--- src/rtl/mem_port_arbiter_pkg.sv ---
// Shared types and constants for the main-memory port arbiter: FSM states,
// grant identifiers and default sizing.
package mem_port_arbiter_pkg;

    localparam int REG_SIZE    = 32;
    localparam int WIDTH       = 128;
    localparam int TIMEOUT_DEF = 255;
    localparam int TMO_CNT_W   = 8;

    typedef enum logic [1:0] {
        ARB_IDLE    = 2'd0,
        ARB_ISSUE   = 2'd1,
        ARB_RESP    = 2'd2,
        ARB_RELEASE = 2'd3
    } arb_state_t;

    localparam logic [1:0] GNT_IC  = 2'd0;
    localparam logic [1:0] GNT_DCR = 2'd1;
    localparam logic [1:0] GNT_DCW = 2'd2;

    function automatic logic is_d_side(input logic [1:0] gnt);
        return (gnt != GNT_IC);
    endfunction

endpackage

--- src/rtl/arb_pick.sv ---
// Combinational winner selection: write-back beats fill on the D side, and a
// 1-bit round-robin pointer settles I-side versus D-side contention.
module arb_pick
    import mem_port_arbiter_pkg::*;
(
    input  logic       ic_req,
    input  logic       dcr_req,
    input  logic       dcw_req,
    input  logic       last_d,
    output logic [1:0] gnt_id,
    output logic       gnt_valid
);

    logic [1:0] d_id_s;
    logic       d_req_s;

    // Winner selection; last_d=1 means D was served last, so I goes first.
    always_comb begin
        d_req_s   = dcr_req | dcw_req;
        d_id_s    = dcw_req ? GNT_DCW : GNT_DCR;
        gnt_valid = ic_req | d_req_s;
        if (ic_req && d_req_s) begin
            gnt_id = last_d ? GNT_IC : d_id_s;
        end else if (ic_req) begin
            gnt_id = GNT_IC;
        end else if (d_req_s) begin
            gnt_id = d_id_s;
        end else begin
            gnt_id = GNT_IC;
        end
    end

endmodule

--- src/rtl/mem_port_arbiter.sv ---
// Shares the asynchronous main-memory port between I-cache fill, D-cache fill
// and D-cache write-back using a four-state enable/ack handshake FSM.
module mem_port_arbiter
    import mem_port_arbiter_pkg::*;
#(
    parameter int ADDR_W  = REG_SIZE,
    parameter int LINE_W  = WIDTH,
    parameter int TIMEOUT = TIMEOUT_DEF
)(
    input  logic              clk,
    input  logic              reset,
    input  logic              ic_read_req,
    input  logic [ADDR_W-1:0] ic_read_addr,
    output logic              ic_read_ack,
    output logic [LINE_W-1:0] ic_read_data,
    input  logic              dc_read_req,
    input  logic [ADDR_W-1:0] dc_read_addr,
    output logic              dc_read_ack,
    output logic [LINE_W-1:0] dc_read_data,
    input  logic              dc_write_req,
    input  logic [ADDR_W-1:0] dc_write_addr,
    input  logic [LINE_W-1:0] dc_write_data,
    output logic              dc_write_ack,
    output logic              mem_enable,
    output logic              mem_rw,
    output logic [ADDR_W-1:0] mem_addr,
    output logic [LINE_W-1:0] mem_data_out,
    input  logic [LINE_W-1:0] mem_data_in,
    input  logic              mem_ack,
    output logic              mem_err
);

    localparam logic [TMO_CNT_W-1:0] TMO_LAST = TMO_CNT_W'(TIMEOUT - 1);
    localparam logic [TMO_CNT_W-1:0] TMO_MAX  = {TMO_CNT_W{1'b1}};

    arb_state_t            state_q, state_d;
    logic [1:0]            gnt_q, gnt_d;
    logic                  last_d_q, last_d_d;
    logic                  mem_enable_q, mem_enable_d;
    logic                  mem_rw_q, mem_rw_d;
    logic [ADDR_W-1:0]     mem_addr_q, mem_addr_d;
    logic [LINE_W-1:0]     mem_data_out_q, mem_data_out_d;
    logic [LINE_W-1:0]     ic_data_q, ic_data_d;
    logic [LINE_W-1:0]     dc_data_q, dc_data_d;
    logic                  ic_ack_q, ic_ack_d;
    logic                  dcr_ack_q, dcr_ack_d;
    logic                  dcw_ack_q, dcw_ack_d;
    logic                  mem_err_q, mem_err_d;
    logic [TMO_CNT_W-1:0]  tmo_cnt_q, tmo_cnt_d;
    logic [1:0]            pick_id_s;
    logic                  pick_valid_s;

    arb_pick u_pick (
        .ic_req    (ic_read_req),
        .dcr_req   (dc_read_req),
        .dcw_req   (dc_write_req),
        .last_d    (last_d_q),
        .gnt_id    (pick_id_s),
        .gnt_valid (pick_valid_s)
    );

    // Next-state, grant capture, completion and timeout logic.
    always_comb begin
        state_d        = state_q;
        gnt_d          = gnt_q;
        last_d_d       = last_d_q;
        mem_enable_d   = mem_enable_q;
        mem_rw_d       = mem_rw_q;
        mem_addr_d     = mem_addr_q;
        mem_data_out_d = mem_data_out_q;
        ic_data_d      = ic_data_q;
        dc_data_d      = dc_data_q;
        ic_ack_d       = 1'b0;
        dcr_ack_d      = 1'b0;
        dcw_ack_d      = 1'b0;
        mem_err_d      = mem_err_q;
        tmo_cnt_d      = tmo_cnt_q;
        case (state_q)
            ARB_IDLE: begin
                if (pick_valid_s) begin
                    state_d      = ARB_ISSUE;
                    gnt_d        = pick_id_s;
                    last_d_d     = is_d_side(pick_id_s);
                    mem_enable_d = 1'b1;
                    case (pick_id_s)
                        GNT_DCW: begin
                            mem_rw_d       = 1'b1;
                            mem_addr_d     = dc_write_addr;
                            mem_data_out_d = dc_write_data;
                        end
                        GNT_DCR: begin
                            mem_rw_d   = 1'b0;
                            mem_addr_d = dc_read_addr;
                        end
                        default: begin
                            mem_rw_d   = 1'b0;
                            mem_addr_d = ic_read_addr;
                        end
                    endcase
                end else begin
                    state_d = ARB_IDLE;
                end
            end
            ARB_ISSUE: begin
                if (mem_ack) begin
                    state_d      = ARB_RESP;
                    mem_enable_d = 1'b0;
                    tmo_cnt_d    = {TMO_CNT_W{1'b0}};
                    case (gnt_q)
                        GNT_DCW: dcw_ack_d = 1'b1;
                        GNT_DCR: begin
                            dcr_ack_d = 1'b1;
                            dc_data_d = mem_data_in;
                        end
                        default: begin
                            ic_ack_d  = 1'b1;
                            ic_data_d = mem_data_in;
                        end
                    endcase
                end else begin
                    // Timeout only flags the error; the access is still awaited.
                    if (tmo_cnt_q >= TMO_LAST) begin
                        mem_err_d = 1'b1;
                    end else begin
                        mem_err_d = mem_err_q;
                    end
                    if (tmo_cnt_q != TMO_MAX) begin
                        tmo_cnt_d = tmo_cnt_q + TMO_CNT_W'(1);
                    end else begin
                        tmo_cnt_d = tmo_cnt_q;
                    end
                end
            end
            ARB_RESP: begin
                state_d = ARB_RELEASE;
            end
            ARB_RELEASE: begin
                if (!mem_ack) begin
                    state_d = ARB_IDLE;
                end else begin
                    state_d = ARB_RELEASE;
                end
            end
            default: begin
                state_d = ARB_IDLE;
            end
        endcase
    end

    // State and output registers; reset abandons any in-flight access.
    always_ff @(posedge clk or negedge reset) begin
        if (!reset) begin
            state_q        <= ARB_IDLE;
            gnt_q          <= GNT_IC;
            last_d_q       <= 1'b0;
            mem_enable_q   <= 1'b0;
            mem_rw_q       <= 1'b0;
            mem_addr_q     <= {ADDR_W{1'b0}};
            mem_data_out_q <= {LINE_W{1'b0}};
            ic_data_q      <= {LINE_W{1'b0}};
            dc_data_q      <= {LINE_W{1'b0}};
            ic_ack_q       <= 1'b0;
            dcr_ack_q      <= 1'b0;
            dcw_ack_q      <= 1'b0;
            mem_err_q      <= 1'b0;
            tmo_cnt_q      <= {TMO_CNT_W{1'b0}};
        end else begin
            state_q        <= state_d;
            gnt_q          <= gnt_d;
            last_d_q       <= last_d_d;
            mem_enable_q   <= mem_enable_d;
            mem_rw_q       <= mem_rw_d;
            mem_addr_q     <= mem_addr_d;
            mem_data_out_q <= mem_data_out_d;
            ic_data_q      <= ic_data_d;
            dc_data_q      <= dc_data_d;
            ic_ack_q       <= ic_ack_d;
            dcr_ack_q      <= dcr_ack_d;
            dcw_ack_q      <= dcw_ack_d;
            mem_err_q      <= mem_err_d;
            tmo_cnt_q      <= tmo_cnt_d;
        end
    end

    assign ic_read_ack  = ic_ack_q;
    assign ic_read_data = ic_data_q;
    assign dc_read_ack  = dcr_ack_q;
    assign dc_read_data = dc_data_q;
    assign dc_write_ack = dcw_ack_q;
    assign mem_enable   = mem_enable_q;
    assign mem_rw       = mem_rw_q;
    assign mem_addr     = mem_addr_q;
    assign mem_data_out = mem_data_out_q;
    assign mem_err      = mem_err_q;

endmodule

--- config.mk ---
export PLATFORM = asap7
export DESIGN_NAME = mem_port_arbiter
export DESIGN_NICKNAME = d
export VERILOG_FILES = /design/src/rtl/mem_port_arbiter_pkg.sv /design/src/rtl/arb_pick.sv /design/src/rtl/mem_port_arbiter.sv
export SDC_FILE = /design/constraint.sdc
export NUM_CORES = 1
export LEC_CHECK = 0
export BUFFER_PORTS_ARGS = -buffer_cell BUFx4_ASAP7_75t_R
export CAP_MARGIN = 20
export CORE_MARGIN = 1.2
export CORE_UTILIZATION = 30
export CORNER = WC
export DETAILED_ROUTE_END_ITERATION = 8
export GPL_TIMING_DRIVEN = 1
export PLACE_DENSITY_LB_ADDON = 0.08
export SLEW_MARGIN = 10
export SYNTH_ARGS = -nofsm -noshare
export SYNTH_HDL_FRONTEND = slang
export SYNTH_SLANG_ARGS = --single-unit
--- constraint.sdc ---
# times in ps, capacitances in fF
create_clock -name clk -period 607 [get_ports clk]
set_clock_uncertainty 15 [all_clocks]
set_input_delay 91.05 -clock clk [delete_from_list [all_inputs] [get_ports clk]]
set_output_delay 91.05 -clock clk [all_outputs]
set_load 5 [all_outputs]
--- asap7_excerpts/config.mk ---
# From asap7/config.mk (excerpt)
# The design's config.mk overrides what is set with ?=.
export DONT_USE_CELLS          = *x1p*_ASAP7* *xp*_ASAP7*
export DONT_USE_CELLS          += SDF* ICG*
export IO_PLACER_H             ?= M4
export IO_PLACER_V             ?= M5
export PLACE_DENSITY ?= 0.60
export MIN_ROUTING_LAYER       ?= M2
export MIN_CLK_ROUTING_LAYER   ?= M4
export MAX_ROUTING_LAYER       ?= M7
--- asap7_excerpts/tech.lef ---
# From asap7/lef/asap7_tech_1x_201209.lef (excerpt)
LAYER M2
  TYPE ROUTING ;
  DIRECTION HORIZONTAL ;
  WIDTH 0.018 ;
  PITCH 0.045 0.036 ;
END M2
LAYER M3
  TYPE ROUTING ;
  DIRECTION VERTICAL ;
  PITCH 0.036 ;
  WIDTH 0.018 ;
END M3
LAYER M4
  TYPE ROUTING ;
  DIRECTION HORIZONTAL ;
  PITCH 0.048 ;
  WIDTH 0.024 ;
END M4
LAYER M5
  TYPE ROUTING ;
  DIRECTION VERTICAL ;
  PITCH 0.048 ;
  WIDTH 0.024 ;
END M5
LAYER M6
  TYPE ROUTING ;
  DIRECTION HORIZONTAL ;
  PITCH 0.064 ;
  WIDTH 0.032 ;
END M6
LAYER M7
  TYPE ROUTING ;
  DIRECTION VERTICAL ;
  PITCH 0.064 ;
  WIDTH 0.032 ;
  TYPE ROUTING ;
  DIRECTION VERTICAL ;
END M7
# From asap7/lef/asap7sc7p5t_28_R_1x_220121a.lef (excerpt)
SITE asap7sc7p5t
  CLASS CORE ;
  SIZE 0.054 BY 0.270 ;
END asap7sc7p5t
--- asap7_excerpts/setRC.tcl ---
# From asap7/setRC.tcl (excerpt)
# Resistance in kohm and capacitance in fF, per um of wire. Final timing uses extracted values instead.
set_layer_rc -layer M2 -resistance 4.62311E-02 -capacitance 1.84542E-01
set_layer_rc -layer M3 -resistance 3.63251E-02 -capacitance 1.53955E-01
set_layer_rc -layer M4 -resistance 2.03083E-02 -capacitance 1.89434E-01
set_layer_rc -layer M5 -resistance 1.93005E-02 -capacitance 1.71593E-01
set_layer_rc -layer M6 -resistance 1.18619E-02 -capacitance 1.76146E-01
set_layer_rc -layer M7 -resistance 1.25311E-02 -capacitance 1.47030E-01
set_wire_rc -signal -resistance 3.23151E-02 -capacitance 1.73323E-01
set_wire_rc -clock -resistance 5.13971E-02 -capacitance 1.44549E-01
--- asap7_excerpts/cells.lib ---
/* Parts of the Liberty data used for synthesis and timing (excerpt, values as in the source).
   Cells: for some kinds of gate, the type with the most total area after synthesis of the first
   run. It also covers part of the worst setup path after synthesis of the first run. Delay tables
   are given for some arcs of that path, cut to the rows and columns near its slews and loads. All
   files have the units and conditions of the first. Other cells, attributes and tables are omitted.
   */
/* asap7/lib/NLDM/asap7sc7p5t_AO_RVT_SS_nldm_211120.lib.gz */
library (asap7sc7p5t_AO_RVT_SS_nldm_211120) {
  delay_model : table_lookup;
  capacitive_load_unit (1,ff);
  leakage_power_unit : "1pW";
  time_unit : "1ps";
  voltage_unit : "1V";
  input_threshold_pct_fall : 50;
  input_threshold_pct_rise : 50;
  nom_temperature : 100;
  nom_voltage : 0.63;
  output_threshold_pct_fall : 50;
  output_threshold_pct_rise : 50;
  slew_lower_threshold_pct_fall : 10;
  slew_lower_threshold_pct_rise : 10;
  slew_upper_threshold_pct_fall : 90;
  slew_upper_threshold_pct_rise : 90;
  operating_conditions (PVT_0P63V_100C) {
    process : 1;
    temperature : 100;
    voltage : 0.63;
  }
  lu_table_template (delay_template_7x7_x1) {
    variable_1 : input_net_transition;
    variable_2 : total_output_net_capacitance;
  }
  cell (AO21x1_ASAP7_75t_R) {
    area : 0.08748;
    leakage_power () {
      value : 1595.57;
    }
    pin (Y) {
      direction : output;
      function : "(A1 * A2) + (B)";
      max_capacitance : 46.08;
    }
    pin (A1) {
      direction : input;
      capacitance : 0.514506;
    }
    pin (A2) {
      direction : input;
      capacitance : 0.528252;
    }
    pin (B) {
      direction : input;
      capacitance : 0.529141;
    }
  }
  cell (AO21x2_ASAP7_75t_R) {
    area : 0.10206;
    pin (Y) {
      direction : output;
      function : "(A1 * A2) + (B)";
      max_capacitance : 92.16;
      timing () {
        related_pin : "A2";
        timing_sense : positive_unate;
        timing_type : combinational;
        cell_rise (delay_template_7x7_x1) {
          index_1 ("20, 40");
          index_2 ("1.44, 2.88");
          values ( \
            "34.1196, 39.844", \
            "40.4318, 46.1308" \
          );
        }
      }
    }
    pin (A1) {
      direction : input;
      capacitance : 0.514953;
    }
    pin (A2) {
      direction : input;
      capacitance : 0.529686;
    }
    pin (B) {
      direction : input;
      capacitance : 0.530288;
    }
  }
}
/* asap7/lib/NLDM/asap7sc7p5t_INVBUF_RVT_SS_nldm_220122.lib.gz */
library (asap7sc7p5t_INVBUF_RVT_SS_nldm_211120) {
  lu_table_template (delay_template_7x7_x1) {
    variable_1 : input_net_transition;
    variable_2 : total_output_net_capacitance;
  }
  cell (BUFx3_ASAP7_75t_R) {
    area : 0.08748;
    pin (Y) {
      direction : output;
      function : "A";
      max_capacitance : 92.16;
      timing () {
        related_pin : "A";
        timing_sense : positive_unate;
        timing_type : combinational;
        cell_rise (delay_template_7x7_x1) {
          index_1 ("10, 20, 40, 80");
          index_2 ("1.44, 2.88, 5.76, 11.52");
          values ( \
            "23.3848, 27.1437, 33.8478, 46.5008", \
            "27.1431, 30.8771, 37.5719, 50.2205", \
            "33.8486, 37.6256, 44.2903, 56.9299", \
            "43.5504, 47.4832, 54.324, 67.0602" \
          );
        }
      }
    }
    pin (A) {
      direction : input;
      capacitance : 0.587707;
    }
  }
  cell (BUFx6f_ASAP7_75t_R) {
    area : 0.1458;
    pin (Y) {
      direction : output;
      function : "A";
      max_capacitance : 184.32;
      timing () {
        related_pin : "A";
        timing_sense : positive_unate;
        timing_type : combinational;
        cell_rise (delay_template_7x7_x1) {
          index_1 ("10, 20, 40");
          index_2 ("2.88, 5.76, 11.52, 23.04");
          values ( \
            "22.4354, 26.2877, 32.9521, 45.683", \
            "26.0903, 29.8465, 36.5101, 49.2132", \
            "32.6793, 36.4116, 43.1712, 55.8653" \
          );
        }
      }
    }
    pin (A) {
      direction : input;
      capacitance : 1.11924;
    }
  }
  cell (INVx1_ASAP7_75t_R) {
    area : 0.04374;
    pin (Y) {
      direction : output;
      function : "!A";
      max_capacitance : 46.08;
      timing () {
        related_pin : "A";
        timing_sense : negative_unate;
        timing_type : combinational;
        cell_fall (delay_template_7x7_x1) {
          index_1 ("40, 80");
          index_2 ("1.44, 2.88, 5.76");
          values ( \
            "23.5335, 31.9242, 45.8725", \
            "32.2549, 44.0278, 61.344" \
          );
        }
      }
    }
    pin (A) {
      direction : input;
      capacitance : 0.578766;
    }
  }
  cell (INVx2_ASAP7_75t_R) {
    area : 0.05832;
    pin (Y) {
      direction : output;
      function : "!A";
      max_capacitance : 92.16;
      timing () {
        related_pin : "A";
        timing_sense : negative_unate;
        timing_type : combinational;
        cell_rise (delay_template_7x7_x1) {
          index_1 ("20, 40, 80, 160");
          index_2 ("1.44, 2.88");
          values ( \
            "14.43, 19.3887", \
            "19.1038, 26.0429", \
            "25.2373, 34.8508", \
            "33.0349, 46.119" \
          );
        }
      }
    }
    pin (A) {
      direction : input;
      capacitance : 1.10936;
    }
  }
}
/* asap7/lib/NLDM/asap7sc7p5t_SEQ_RVT_SS_nldm_220123.lib */
library (asap7sc7p5t_SEQ_RVT_SS_nldm_220123) {
  lu_table_template (delay_template_7x7) {
    variable_1 : input_net_transition;
    variable_2 : total_output_net_capacitance;
  }
  cell (DFFASRHQNx1_ASAP7_75t_R) {
    area : 0.37908;
    leakage_power () {
      value : 4004.39;
    }
    pin (QN) {
      direction : output;
      function : "IQN";
      max_capacitance : 46.08;
      timing () {
        related_pin : "CLK";
        timing_sense : non_unate;
        timing_type : rising_edge;
        cell_rise (delay_template_7x7) {
          index_1 ("5, 10");
          index_2 ("2.88, 5.76");
          values ( \
            "97.0244, 119.339", \
            "98.8772, 121.191" \
          );
        }
      }
    }
    pin (CLK) {
      direction : input;
      capacitance : 0.433982;
    }
    pin (D) {
      direction : input;
      capacitance : 0.527811;
    }
    pin (RESETN) {
      direction : input;
      capacitance : 0.704025;
    }
    pin (SETN) {
      direction : input;
      capacitance : 1.02641;
    }
    ff (IQN,IQNN) {
      clear : "!SETN";
      clocked_on : "CLK";
      next_state : "!D";
      preset : "!RESETN";
    }
  }
}
/* asap7/lib/NLDM/asap7sc7p5t_SIMPLE_RVT_SS_nldm_211120.lib.gz */
library (asap7sc7p5t_SIMPLE_RVT_SS_nldm_211120) {
  lu_table_template (delay_template_7x7_x1) {
    variable_1 : input_net_transition;
    variable_2 : total_output_net_capacitance;
  }
  cell (AND2x2_ASAP7_75t_R) {
    area : 0.08748;
    leakage_power () {
      value : 2258.46;
    }
    pin (Y) {
      direction : output;
      function : "(A * B)";
      max_capacitance : 92.16;
    }
    pin (A) {
      direction : input;
      capacitance : 0.447496;
    }
    pin (B) {
      direction : input;
      capacitance : 0.490388;
    }
  }
  cell (OR5x1_ASAP7_75t_R) {
    area : 0.11664;
    pin (Y) {
      direction : output;
      function : "(A) + (B) + (C) + (D) + (E)";
      max_capacitance : 46.08;
      timing () {
        related_pin : "B";
        timing_sense : positive_unate;
        timing_type : combinational;
        cell_fall (delay_template_7x7_x1) {
          index_1 ("20, 40, 80");
          index_2 ("1.44, 2.88, 5.76");
          values ( \
            "73.1558, 84.3325, 102.435", \
            "76.8357, 87.997, 106.074", \
            "84.7961, 96.0187, 114.054" \
          );
        }
      }
    }
    pin (A) {
      direction : input;
      capacitance : 0.483058;
    }
    pin (B) {
      direction : input;
      capacitance : 0.434739;
    }
    pin (C) {
      direction : input;
      capacitance : 0.433194;
    }
    pin (D) {
      direction : input;
      capacitance : 0.434474;
    }
    pin (E) {
      direction : input;
      capacitance : 0.47167;
    }
  }
}
---- Yosys cells after proc, flatten, opt, wreduce, memory -nomap -nowiden ----
Cells that the tools add are included.
storage, ports and cells
  flip-flop bits (word level) ............. 435
  output and inout bits ................... 422
  word-level logic and storage cells ...... 68
operators by class
  add/subtract/negate cells ............... 1
  $lt $le $gt $ge ......................... 1
  equality and inequality tests ........... 10
  muxes and demuxes ....................... 25
  bitwise gates (word level) .............. 4
  reduce and logical (&&, ||, !) cells .... 13
operators with widths
  kind                 count
  $pmux 32 s2          1
  $mux 8               2
  $reduce_and 3->1     5
  $mux 2               7
  $mux 1               13
  $add 8x1->8 const B  1
  $eq 2x2->1 const B   4
  $ge 8x8->1 const B   1
  $ne 8x8->1 const B   1
  $pmux 2 s4           1
  $eq 2x1->1 const B   3
  $reduce_bool 2->1    3
  $ne 2x2->1 const B   2
  $reduce_and 2->1     2
  $logic_not 2->1      1
  $not 1->1            2
  $or 1x1->1           2
  $pmux 1 s2           1
  $reduce_or 2->1      1
  $logic_and 1x1->1    1

---- Longest topological paths before layout ----
Gate-level depths: netlist of the first run.
  depth after elaboration ................. 6
  mapped depth ............................ 6
  depth with buffers taken out ............ 4

---- Hierarchy ----
Synthesis of the first run repeated with hierarchy kept, for this count alone.
second synthesis, totals
  cells, all modules ...................... 2044
  area, all modules ....................... 292.839 um^2
by module, submodules not included
  module            instances  cells each  area an instance (um^2)
  mem_port_arbiter  1          2039        292.431
  arb_pick          1          5           0.408

---- Least setup slack after synthesis of the first run ----
OpenSTA, ideal clock, no wires.
  path type ............................... register to register
  from .................................... register state_q[1]
  to ...................................... register dc_data_q[18], in the netlist dc_read_data[18]
  arrival ................................. 375.8 ps
  data required time ...................... 558.1 ps
  slack ................................... 182.3 ps
  stages on the path, launching flop included .. 7
  path buffers ............................ 2
  path through ............................ DFFASRHQNx1 -> INVx1 -> OR5x1 -> INVx2 -> BUFx6f -> BUFx3 -> AO21x2
on the way
  longest elaborated chain between the ends .. 2
RTL lines
  item                               line                     text
  start, declared                    mem_port_arbiter.sv:36   arb_state_t state_q, state_d;
  start signal, assigned             mem_port_arbiter.sv:168  state_q <= state_d;
  $eq 2x1->1                         mem_port_arbiter.sv:78   case (state_q)
  $reduce_and 3->1 (no source line)  -
  end signal, assigned               mem_port_arbiter.sv:161  dc_data_q <= {LINE_W{1'b0}};
  end signal, assigned               mem_port_arbiter.sv:176  dc_data_q <= dc_data_d;
  end, declared                      mem_port_arbiter.sv:44   logic [LINE_W-1:0] dc_data_q, dc_data_d;
Every way passes these cells.
A chain may end at the register's enable or synchronous reset.

---- Final worst setup path of the first run ----
  from .................................... register state_q[1]
  to ...................................... register dc_data_q[52], in the netlist dc_read_data[52]
The elaborated chain is that of the path after synthesis.

---- Use of the excerpt's cells after synthesis of the first run ----
cells by type
  library cell                   count  area of all instances (um^2)
  DFFASRHQNx1                    434    164.521
  AND2x2                         387    33.855
  AO21x1                         292    25.544
  INVx1                          437    19.114
  AO21x2                         99     10.104
  BUFx3                          15     1.312
  BUFx6f                         5      0.729
  OR5x1                          4      0.467
  INVx2                          2      0.117
  types not in the excerpt (23)  216    23.940
  total                          1891   279.703

---- Slew, load and delay along the worst setup path after synthesis of the first run ----
OpenSTA, ideal clock, no wires.
launch
  path type ............................... register to register
  clock arrival at the launching flip-flop .. 0.0 ps
arc by arc
  library cell  pins     edge in and out  input transition (ps)  load (fF)  arc delay (ps)
  DFFASRHQNx1   CLK->QN  rise->rise       0.0                    3.87       102.9
  INVx1         A->Y     rise->fall       75.5                   2.50       39.7
  OR5x1         B->Y     fall->fall       42.5                   4.40       98.0
  INVx2         A->Y     fall->rise       63.7                   2.57       29.5
  BUFx6f        A->Y     rise->rise       35.2                   5.88       35.0
  BUFx3         A->Y     rise->rise       20.7                   5.30       36.7
  AO21x2        A2->Y    rise->rise       31.3                   0.53       34.1
end of the path
  arrival ................................. 375.8 ps
  data required time ...................... 558.1 ps
  slack ................................... 182.3 ps

==> results of run 1 <==
per-layer routing:
metal	global-route usage	vias to the layer above	part of all wire
M2	0.224	12900	0.38
M3	0.177	1590	0.42
M4	0.0627	397	0.15
M1	-	8623	-
M6	0	2	0
M5	0.0259	4	0.048
M7	0	-	0
per-stage QoR:
step / total power [mW] / hold WS, ps
floorplan: 2.63 / 47.8
global placement: 3.37 / 67.0
detailed placement: 3.37 / 67.8
CTS: 3.97 / 0.205
global route: 4.08 / 0.0276
finish: 3.94 / 10.4
power groups by stage:
| stage | Combinational, mW | Sequential (mW) | Clock, mW |
|---|---|---|---|
| after floorplan | 1.45 | 1.17 | 0 |
| after global placement | 2.18 | 1.19 | 0 |
| after detailed placement | 2.18 | 1.19 | 0 |
| after CTS | 2.24 | 1.18 | 0.550 |
| after global routing | 2.32 | 1.19 | 0.571 |
| final | 2.23 | 1.17 | 0.539 |
final cells by class:
type | instances | area [um^2] | area share
well taps | 281 | 8.19 | 0.0192
tie cells | 434 | 19.0 | 0.0445
clock buffers | 41 | 10.7 | 0.0251
inverters | 439 | 19.3 | 0.0452
clock inverters | 9 | 0.962 | 0.00225
repair buffers | 1280 | 119 | 0.278
multi-input cells | 914 | 85.7 | 0.201
flip-flops and latches | 434 | 165 | 0.385
kinds of logic (layout without fill, tap and decap cells):
family,Yosys count,after routing,synth area share
AO/OA/AOI/OAI,477,477,0.168
other,1,434,0.000156
XOR/XNOR,1,1,0.000573
buffers and inverters,542,1769,0.105
AND/OR/NAND/NOR,436,436,0.137
flip-flops,434,434,0.588
registers in the layout (all words and copies together), names as in the netlist:
name,count
state_q,2
gnt_q,2
mem_enable,1
mem_addr,32
ic_read_ack,1
ic_read_data,128
mem_data_out,128
mem_err,1
dc_write_ack,1
dc_read_ack,1
tmo_cnt_q,8
dc_read_data,128
last_d_q,1
cells in the final DEF (no fill, tap or decap), types with 21 or more instances in the layout:
cell and instances:
BUFx4 778, BUFx2 473, INVx1 436, DFFASRHQNx1 434
TIEHIx1 434, AND2x2 387, AO21x1 292, AO21x2 99
BUFx16f 27, OA21x2 26, NAND2x1 24, AO222x2 21
path summary, 6_finish.rpt:
check	start	end	slack, ps
worst max-delay path	state_q[1]	dc_read_data[52]	31
worst min-delay path	mem_data_in[48]	dc_read_data[48]	10
worst max register to register	state_q[1]	dc_read_data[52]	31
worst min register to register	mem_err	mem_err	66
max in group asynchronous	reset	mem_addr[1]	461
min in group asynchronous	reset	dc_read_data[125]	12
critical path: cells and delay by family, from the launching register on:
kind            cells  cell delay, ps
buf+inv             4             186
simple gates        2             153
flops               1             115
compound gates      1              38
timing repair:
item,CTS,global route
endpoints found under the setup margin,0,0
hold endpoints to repair,460,34
hold buffers,424,34
==> reports/summary.txt, run 1 <==
TIMING
-----------------------------------------------------------------------------------------
Worst-margin pin slew ......................................................       258 ps
Final-layout setup total negative slack ....................................         0 ps
Number of hold violations in the final report ..............................            0
Final worst-path cycle share ...............................................        0.948
Final number of setup-violating endpoints ..................................            0
Worst slew margin ..........................................................        0.193
Post-layout minimum cycle time .............................................       576 ps
Worst Setup Slack, final ...................................................      31.3 ps
Setup repair after global routing missed its margin ........................        false
Pins Over Slew Limit .......................................................            0
Maximum clock frequency ....................................................     1740 MHz

PWR
-----------------------------------------------------------------------------------------
Pint .......................................................................      2.43 mW
NetSw ......................................................................      1.51 mW
Peak VDD IR ................................................................      2.49 mV
Leakage power ..............................................................      4750 nW
Power share of the clock group .............................................        0.137
Areal power density over the cells ......................................... 9230 mW/mm^2
Combinational fraction of design power .....................................        0.565
Portion of total power attributed to sequential cells ......................        0.298
Switching share of power ...................................................        0.383

CELLS AND AREA
-----------------------------------------------------------------------------------------
Filler Cells Inserted ......................................................         4794
Diodes inserted ............................................................            0
Share of final-layout standard cells stronger than drive strength 1 ........        0.529
Final std cells w/o fill ...................................................         3832
Final layout net count .....................................................         3889
Area grow syn2layout .......................................................        52.6%
Final core area utilization ................................................        0.464
Final standard cell area without fillers ...................................     427 um^2

SETUP PATH
-----------------------------------------------------------------------------------------
Required time at the endpoint of the critical path .........................       719 ps
Cell-by-cell listing of the critical path .................................. INVx1 > OR5x1 > BUFx6f > BUFx24 > BUFx16f > AND2x2 > AO21x2
Worst Reg2Reg Path Length in Cells .........................................            7
Highest fanout seen on the critical path ...................................           50
Worst setup SP type ........................................................     register
Type of the worst setup path ...............................................      reg2reg
Slowest stage cell on the critical path ....................................  DFFASRHQNx1
Critical path capture point type ...........................................     register
Worst Path Arrival .........................................................       687 ps
Slowest Stage Delay on Critical Path .......................................       115 ps

GLOBAL ROUTING
-----------------------------------------------------------------------------------------
Global-route wire length before repair .....................................      13.4 mm
Total global routing overflow ..............................................            0
Number of global-route vias before repair ..................................        22300
Pin count of the biggest net entering global routing .......................           99
Total track usage ..........................................................       0.0985

DETAILED ROUTING
-----------------------------------------------------------------------------------------
Final wirelength ...........................................................      9.17 mm
First-pass iteration count of the detailed router ..........................            4
Total number of vias .......................................................        23500
Length of routed M3 wiring .................................................      3.88 mm
1st-iter DRT viols .........................................................          387
Routed wl M4 ...............................................................      1.39 mm
Wire length the detailed router placed on M2 ...............................      3.46 mm
Antenna Violating Nets Remaining ...........................................            0
Post-detailed-route via-to-cell ratio ......................................         6.13
DRC violations left ........................................................            0
Wire length per cell after detailed routing ................................      2.39 um

SYNTHESIS
-----------------------------------------------------------------------------------------
Share of the yosys chip area belonging to registers ........................        0.588
Mean instance size in the synthesized netlist ..............................   0.148 um^2
Number of synthesized register bits ........................................          434
Top-area cell type share of the netlist area ...............................        0.588
Top area cells in the synthesized netlist .................................. DFFASRHQNx1, AND2x2, AO21x1
Proportion of register bits with asynchronous set or reset after synthesis .         1.00
Number of cells produced by synthesis ......................................         1891
Library cells used by synthesis ............................................           32
Area of the mapped netlist .................................................     280 um^2
Most frequent cells after synthesis ........................................ INVx1, DFFASRHQNx1, AND2x2
Most used standard cell by instance count after synthesis ..................        INVx1
Library cell with the largest summed area after synthesis ..................  DFFASRHQNx1
Dominant register cell in the synthesized netlist ..........................  DFFASRHQNx1
Count of synthesis-stage warnings from yosys ...............................            1

CTS
-----------------------------------------------------------------------------------------
Clk pin slew, worst setup/hold paths .......................................        24 ps
Clk Latency, worst-skew pair ...............................................       142 ps
Clock tree from TritonCTS ..................................................        built
Clock sink total ...........................................................          434
Cell at the root of the clock tree .........................................        BUFx8
Clock H-tree levels ........................................................            1
Maximum number of buffers from clock root to sink ..........................            3
Number of buffers created by CTS ...........................................           28
Number of buffers inserted by post-CTS setup repair ........................            0

PLACE
-----------------------------------------------------------------------------------------
Post-placement worst setup slack ...........................................      64.3 ps
Final GP Congestion ........................................................        0.556
Area post-placement ........................................................     381 um^2
Post-Place Cells ...........................................................         3320
Detailed placement HPWL ....................................................      6.85 mm
Buffers added on ports .....................................................          779

FLOORPLANNING
-----------------------------------------------------------------------------------------
Vertical die dimension .....................................................      32.9 um
Starting utilization of the core area ......................................        0.304
Count of boundary I/O pins .................................................          780
Full die area .............................................................. 0.00108 mm^2
Core ar. ...................................................................     921 um^2
Count of standard-cell rows ................................................          112
Die boundary width .........................................................      32.9 um

WORST HOLD PATH
-----------------------------------------------------------------------------------------
Worst min path class .......................................................       in2reg
Cell depth of the worst min-delay path .....................................            3

FLOW RUN
-----------------------------------------------------------------------------------------
Max-cap viol count .........................................................            0

RUN STATUS
-----------------------------------------------------------------------------------------
Outcome .................................................................... complete, no violations

No activity file was read; power rests on OpenSTA's default activity.
==> run 2: changes to the inputs <==
--- a/config.mk
+++ b/config.mk
@@ -12,7 +12,6 @@
 export CORNER = WC
 export DETAILED_ROUTE_END_ITERATION = 8
 export GPL_TIMING_DRIVEN = 1
-export PLACE_DENSITY_LB_ADDON = 0.08
 export SLEW_MARGIN = 10
 export SYNTH_ARGS = -nofsm -noshare
 export SYNTH_HDL_FRONTEND = slang
==> constraint.sdc (replaced) <==
# times in ps, capacitances in fF
create_clock -name clk -period 680 [get_ports clk]
set_clock_uncertainty 15 [all_clocks]
set_input_delay 102 -clock clk [delete_from_list [all_inputs] [get_ports clk]]
set_output_delay 102 -clock clk [all_outputs]
set_load 5 [all_outputs]
==> reports/summary.txt, run 2 (same netlist as run 1, synthesis figures left out) <==
PLACE
----------------------------------------------------------------------------------
Final GP Congestion .................................................        0.581
Detailed placement HPWL .............................................      6.70 mm
Buffers added on ports ..............................................          779

DETAILED ROUTING
----------------------------------------------------------------------------------
Routed wl M4 ........................................................      1.55 mm
First-pass iteration count of the detailed router ...................            4
Post-detailed-route via-to-cell ratio ...............................         6.19
1st-iter DRT viols ..................................................          477
Wire length per cell after detailed routing .........................      2.42 um
Final wirelength ....................................................      8.85 mm
DRC violations left .................................................            0
Wire length the detailed router placed on M2 ........................      3.33 mm
Length of routed M3 wiring ..........................................      3.58 mm
Total number of vias ................................................        22700
Antenna Violating Nets Remaining ....................................            0

SETUP PATH
----------------------------------------------------------------------------------
Highest fanout seen on the critical path ............................           43
Worst Reg2Reg Path Length in Cells ..................................            6
Required time at the endpoint of the critical path ..................       771 ps
Worst R2R Setup Slack ...............................................       123 ps
Worst setup SP type .................................................     register
End of the worst register-to-register path .......................... dc_read_data[102]
Type of the worst setup path ........................................      reg2reg
Critical path capture point type ....................................     register
Worst R2R Start .....................................................   state_q[1]
Worst Path Arrival ..................................................       647 ps

FLOORPLANNING
----------------------------------------------------------------------------------
Starting utilization of the core area ...............................        0.304
Vertical die dimension ..............................................      32.9 um
Core ar. ............................................................     921 um^2
Count of standard-cell rows .........................................          112
Die boundary width ..................................................      32.9 um
Full die area ....................................................... 0.00108 mm^2
Count of boundary I/O pins ..........................................          780

CTS
----------------------------------------------------------------------------------
Number of buffers inserted by post-CTS setup repair .................            0
Maximum number of buffers from clock root to sink ...................            3
Clk Latency, worst-skew pair ........................................       144 ps
Clock H-tree levels .................................................            1
Number of buffers created by CTS ....................................           26
Cell at the root of the clock tree ..................................        BUFx8
Clk pin slew, worst setup/hold paths ................................        25 ps
Clock tree from TritonCTS ...........................................        built
Clock sink total ....................................................          434
Cts hold-fix bufs ...................................................          249

PWR
----------------------------------------------------------------------------------
NetSw ...............................................................      1.33 mW
Areal power density over the cells .................................. 8440 mW/mm^2
Portion of total power attributed to sequential cells ...............        0.302
Leakage power .......................................................      4530 nW
Power share of the clock group ......................................        0.134
Switching share of power ............................................        0.383
Peak VDD IR .........................................................      2.28 mV
Combinational fraction of design power ..............................        0.564
Pint ................................................................      2.14 mW

GLOBAL ROUTING
----------------------------------------------------------------------------------
Pin count of the biggest net entering global routing ................           71
Number of global-route vias before repair ...........................        20600
Total track usage ...................................................       0.0942
Total global routing overflow .......................................            0
Global-route wire length before repair ..............................      12.8 mm

TIMING
----------------------------------------------------------------------------------
Final number of setup-violating endpoints ...........................            0
Worst-margin pin slew ...............................................       214 ps
Post-layout minimum cycle time ......................................       557 ps
Maximum clock frequency .............................................     1800 MHz
Final worst-path cycle share ........................................        0.819
Setup repair after global routing missed its margin .................        false
Worst slew margin ...................................................        0.332
Number of hold violations in the final report .......................            0
Final-layout setup total negative slack .............................         0 ps
Pins Over Slew Limit ................................................            0

CELLS AND AREA
----------------------------------------------------------------------------------
Final layout net count ..............................................         3716
Area grow syn2layout ................................................        47.4%
Final core area utilization .........................................        0.448
Most used cells in the layout excluding fill and tap cells .......... BUFx4, INVx1, DFFASRHQNx1, TIEHIx1, AND2x2
Most common library cell in the layout ignoring fill and taps .......        BUFx4
Filler Cells Inserted ...............................................         4518
Diodes inserted .....................................................            0
Share of final-layout standard cells stronger than drive strength 1 .        0.504

RUN STATUS
----------------------------------------------------------------------------------
Outcome ............................................................. complete, no violations

FLOW RUN
----------------------------------------------------------------------------------
Max-cap viol count ..................................................            0

WORST HOLD PATH
----------------------------------------------------------------------------------
Worst Hold Launch ................................................... mem_data_in[108]
Hold worst-path end ................................................. dc_read_data[108]
Cell depth of the worst min-delay path ..............................            3
Worst min path class ................................................       in2reg

run 2: final cells by class:
cell class,instances,area (um^2),area share
inverter,439,19.3,0.0469
timing repair buffer,1109,105,0.254
multi-input combinational,914,85.7,0.208
sequential,434,165,0.399
clock buffer,47,10.9,0.0265
tie,434,19.0,0.0460
tap,281,8.19,0.0199
run 2: how the worst max path moves through the flow:
stage / startpoint / endpoint / slack [ps] / depth (start not counted)
2_1_floorplan: state_q[1] / dc_read_data[18] / 255 / 6
3_3_place_gp: mem_ack / dc_read_data[103] / 115 / 7
3_5_place_dp: mem_ack / dc_read_data[102] / 110 / 7
4_1_cts: state_q[1] / dc_read_data[117] / 124 / 6
5_1_grt: state_q[1] / dc_read_data[2] / 105 / 6
6_report: state_q[1] / dc_read_data[102] / 123 / 6
run 2: routing by layer:
metal,GRT usage,part of all wire,vias up
M1,-,-,8276
M2,0.220,0.38,12300
M3,0.161,0.40,1767
M4,0.0655,0.18,336
M5,0.0244,0.044,6
M6,0,0,2
M7,0,0,-
run 2: per-stage QoR:
| step | hold WS (ps) | power, mW | worst slack [ps] | cells | cell area (um^2) |
|---|---|---|---|---|---|
| floorplan | 58.8 | 2.34 | 255 | 2324 | 299 |
| global placement | 68.8 | 2.99 | 115 | 3325 | 380 |
| detailed placement | 69.7 | 3.00 | 110 | 3325 | 380 |
| CTS | 0.0424 | 3.50 | 124 | 3621 | 410 |
| global route | 0.0773 | 3.60 | 105 | 3658 | 412 |
| finish | 10.1 | 3.48 | 123 | 3658 | 412 |
run 2: power groups by stage:
stage / Sequential [mW] / Clock (mW) / Combinational [mW]
finish: 1.05 / 0.465 / 1.96
global route: 1.06 / 0.491 / 2.04
CTS: 1.05 / 0.473 / 1.97
detailed placement: 1.06 / 0 / 1.93
global placement: 1.06 / 0 / 1.93
floorplan: 1.05 / 0 / 1.30
run 2: worst max-delay path, stage by stage (launching register included):
cell and delay [ps]:
DFFASRHQNx1 120, INVx1 49, OR5x1 65, BUFx6f 60, BUFx3 112, AND2x2 59
AO21x2 26
==> run 3: changes to the inputs <==
==> constraint.sdc (replaced) <==
# times in ps, capacitances in fF
create_clock -name clk -period 480 [get_ports clk]
set_clock_uncertainty 15 [all_clocks]
set_input_delay 72 -clock clk [delete_from_list [all_inputs] [get_ports clk]]
set_output_delay 72 -clock clk [all_outputs]
set_load 5 [all_outputs]
==> reports/summary.txt, run 3 (same netlist as run 1, synthesis figures left out) <==
RUN STATUS
----------------------------------------------------------------------------------
Outcome ............................................................. complete, no violations

DETAILED ROUTING
----------------------------------------------------------------------------------
DRC violations left .................................................            0
Wire length the detailed router placed on M2 ........................      3.34 mm
Final wirelength ....................................................      9.20 mm
Antenna Violating Nets Remaining ....................................            0
Routed wl M4 ........................................................      1.56 mm
Total number of vias ................................................        24500
Post-detailed-route via-to-cell ratio ...............................         6.05
1st-iter DRT viols ..................................................          493
First-pass iteration count of the detailed router ...................            4
Length of routed M3 wiring ..........................................      3.89 mm
Wire length per cell after detailed routing .........................      2.27 um

GLOBAL ROUTING
----------------------------------------------------------------------------------
Total track usage ...................................................       0.0987
Pin count of the biggest net entering global routing ................           55
Number of global-route vias before repair ...........................        22800
Total global routing overflow .......................................            0
Global-route wire length before repair ..............................      13.5 mm

TIMING
----------------------------------------------------------------------------------
Worst hold slack across all endpoints ...............................      8.93 ps
Maximum clock frequency .............................................     2150 MHz
Worst slew margin ...................................................        0.207
Final-layout setup total negative slack .............................         0 ps
Final number of setup-violating endpoints ...........................            0
Final worst-path cycle share ........................................        0.970
Pins Over Slew Limit ................................................            0
Number of hold violations in the final report .......................            0
Worst-margin pin slew ...............................................       254 ps
Setup repair after global routing missed its margin .................        false
Post-layout minimum cycle time ......................................       466 ps

WORST HOLD PATH
----------------------------------------------------------------------------------
Worst min path class ................................................       in2reg

FLOORPLANNING
----------------------------------------------------------------------------------
Count of boundary I/O pins ..........................................          780
Core ar. ............................................................     921 um^2
Vertical die dimension ..............................................      32.9 um
Die boundary width ..................................................      32.9 um
Full die area ....................................................... 0.00108 mm^2
Starting utilization of the core area ...............................        0.304
Count of standard-cell rows .........................................          112

CELLS AND AREA
----------------------------------------------------------------------------------
Most common library cell in the layout ignoring fill and taps .......        BUFx4
Final core area utilization .........................................        0.480
Area grow syn2layout ................................................        58.0%
Final standard cell area without fillers ............................     442 um^2
Share of final-layout standard cells stronger than drive strength 1 .        0.555
Diodes inserted .....................................................            0
Final layout net count ..............................................         4102
Most used cells in the layout excluding fill and tap cells .......... BUFx4, BUFx2, INVx1, DFFASRHQNx1, TIEHIx1

SETUP PATH
----------------------------------------------------------------------------------
Required time at the endpoint of the critical path ..................       570 ps
Worst setup SP type .................................................     register
Slowest Stage Delay on Critical Path ................................       132 ps
Type of the worst setup path ........................................      reg2reg
Highest fanout seen on the critical path ............................           22
Slowest stage cell on the critical path .............................      OAI21x1
Worst Path Arrival ..................................................       556 ps
Critical path's top delay family .................................... compound AO/OA/AOI/OAI gates
Worst path bufs/invs ................................................            1
Critical path capture point type ....................................     register
Cell-by-cell listing of the critical path ........................... OAI21x1 > AO222x2 > BUFx2 > OA21x2

PLACE
----------------------------------------------------------------------------------
Detailed placement HPWL .............................................      6.82 mm
Buffers added on ports ..............................................          779
Final GP Congestion .................................................        0.583
Area post-placement .................................................     384 um^2

PWR
----------------------------------------------------------------------------------
Peak VDD IR .........................................................      3.47 mV
Tot Pwr .............................................................      5.01 mW
Areal power density over the cells .................................. 11300 mW/mm^2
Leakage power .......................................................      4970 nW

CTS
----------------------------------------------------------------------------------
Clk pin slew, worst setup/hold paths ................................        25 ps
Clk Latency, worst-skew pair ........................................       146 ps
Cell at the root of the clock tree ..................................        BUFx8
Clock tree from TritonCTS ...........................................        built
Number of buffers created by CTS ....................................           26
Maximum number of buffers from clock root to sink ...................            3
Clock H-tree levels .................................................            1
Clock sink total ....................................................          434

FLOW RUN
----------------------------------------------------------------------------------
Max-cap viol count ..................................................            0

[run 3: cell types whose count changed in the layout (fill, tap and decap cells not counted)]
cell / delta
INVx3: +4
BUFx3: +4
INVx6: +1
INVx4: +1
BUFx10: -1
BUFx5: +2
BUFx8: +3
INVx5: +2
BUFx2: +356
BUFx6f: +15
[run 3: routing by layer]
metal | GRT usage | up-vias
M5 | 0.0248 | 6
M2 | 0.225 | 13200
M1 | - | 9049
M6 | 0 | 0
M3 | 0.178 | 1921
M4 | 0.0625 | 347
M7 | 0 | -
[run 3: where the power goes]
group / internal, mW / total [mW] / switching, mW
combinational: 1.35 / 2.85 / 1.50
sequential: 1.36 / 1.48 / 0.118
clock: 0.370 / 0.673 / 0.303
total: 3.08 / 5.01 / 1.92
[run 3: worst paths after layout]
check	from	cells past startpoint	end	slack (ps)
min in group asynchronous	reset	4	dc_read_data[79]	12
max reg2reg	last_d_q	4	mem_addr[23]	14
min reg2reg	mem_err	1	mem_err	68
min	mem_data_in[109]	4	dc_read_data[109]	9
max	last_d_q	4	mem_addr[23]	14
max in group asynchronous	reset	4	dc_read_data[98]	348
[run 3: repair_timing]
item                                    4_1_cts  5_1_grt
endpoints found under the setup margin        0        1
hold buffers                                633        6
setup buffers                                 0        1
endpoints found under the hold margin       479        6
[run 3: area by class of cell]
cell class                      count  area [um^2]
Tap cell                          281         8.19
Fill cell                        4495          479
Sequential cell                   434          165
Tie cell                          434         19.0
Clock inverter                      8        0.700
Inverter                          439         19.3
Timing Repair Buffer             1495          134
Multi-Input combinational cell    914         85.7
Clock buffer                       40         10.6
[run 3: through the flow]
stage,setup WS [ps],std cells
after CTS,10.2,4038
after floorplan,55.3,2324
after detailed placement,22.8,3357
final,14.3,4045
after global routing,2.75,4045
after global placement,27.8,3357
[run 3: worst register-to-register path: cells and delay by family (launching register included)]
kind                   cells  stage delay, ps
AO/OA/AOI/OAI              3             257
flip-flops                 1             122
buffers and inverters      1              31
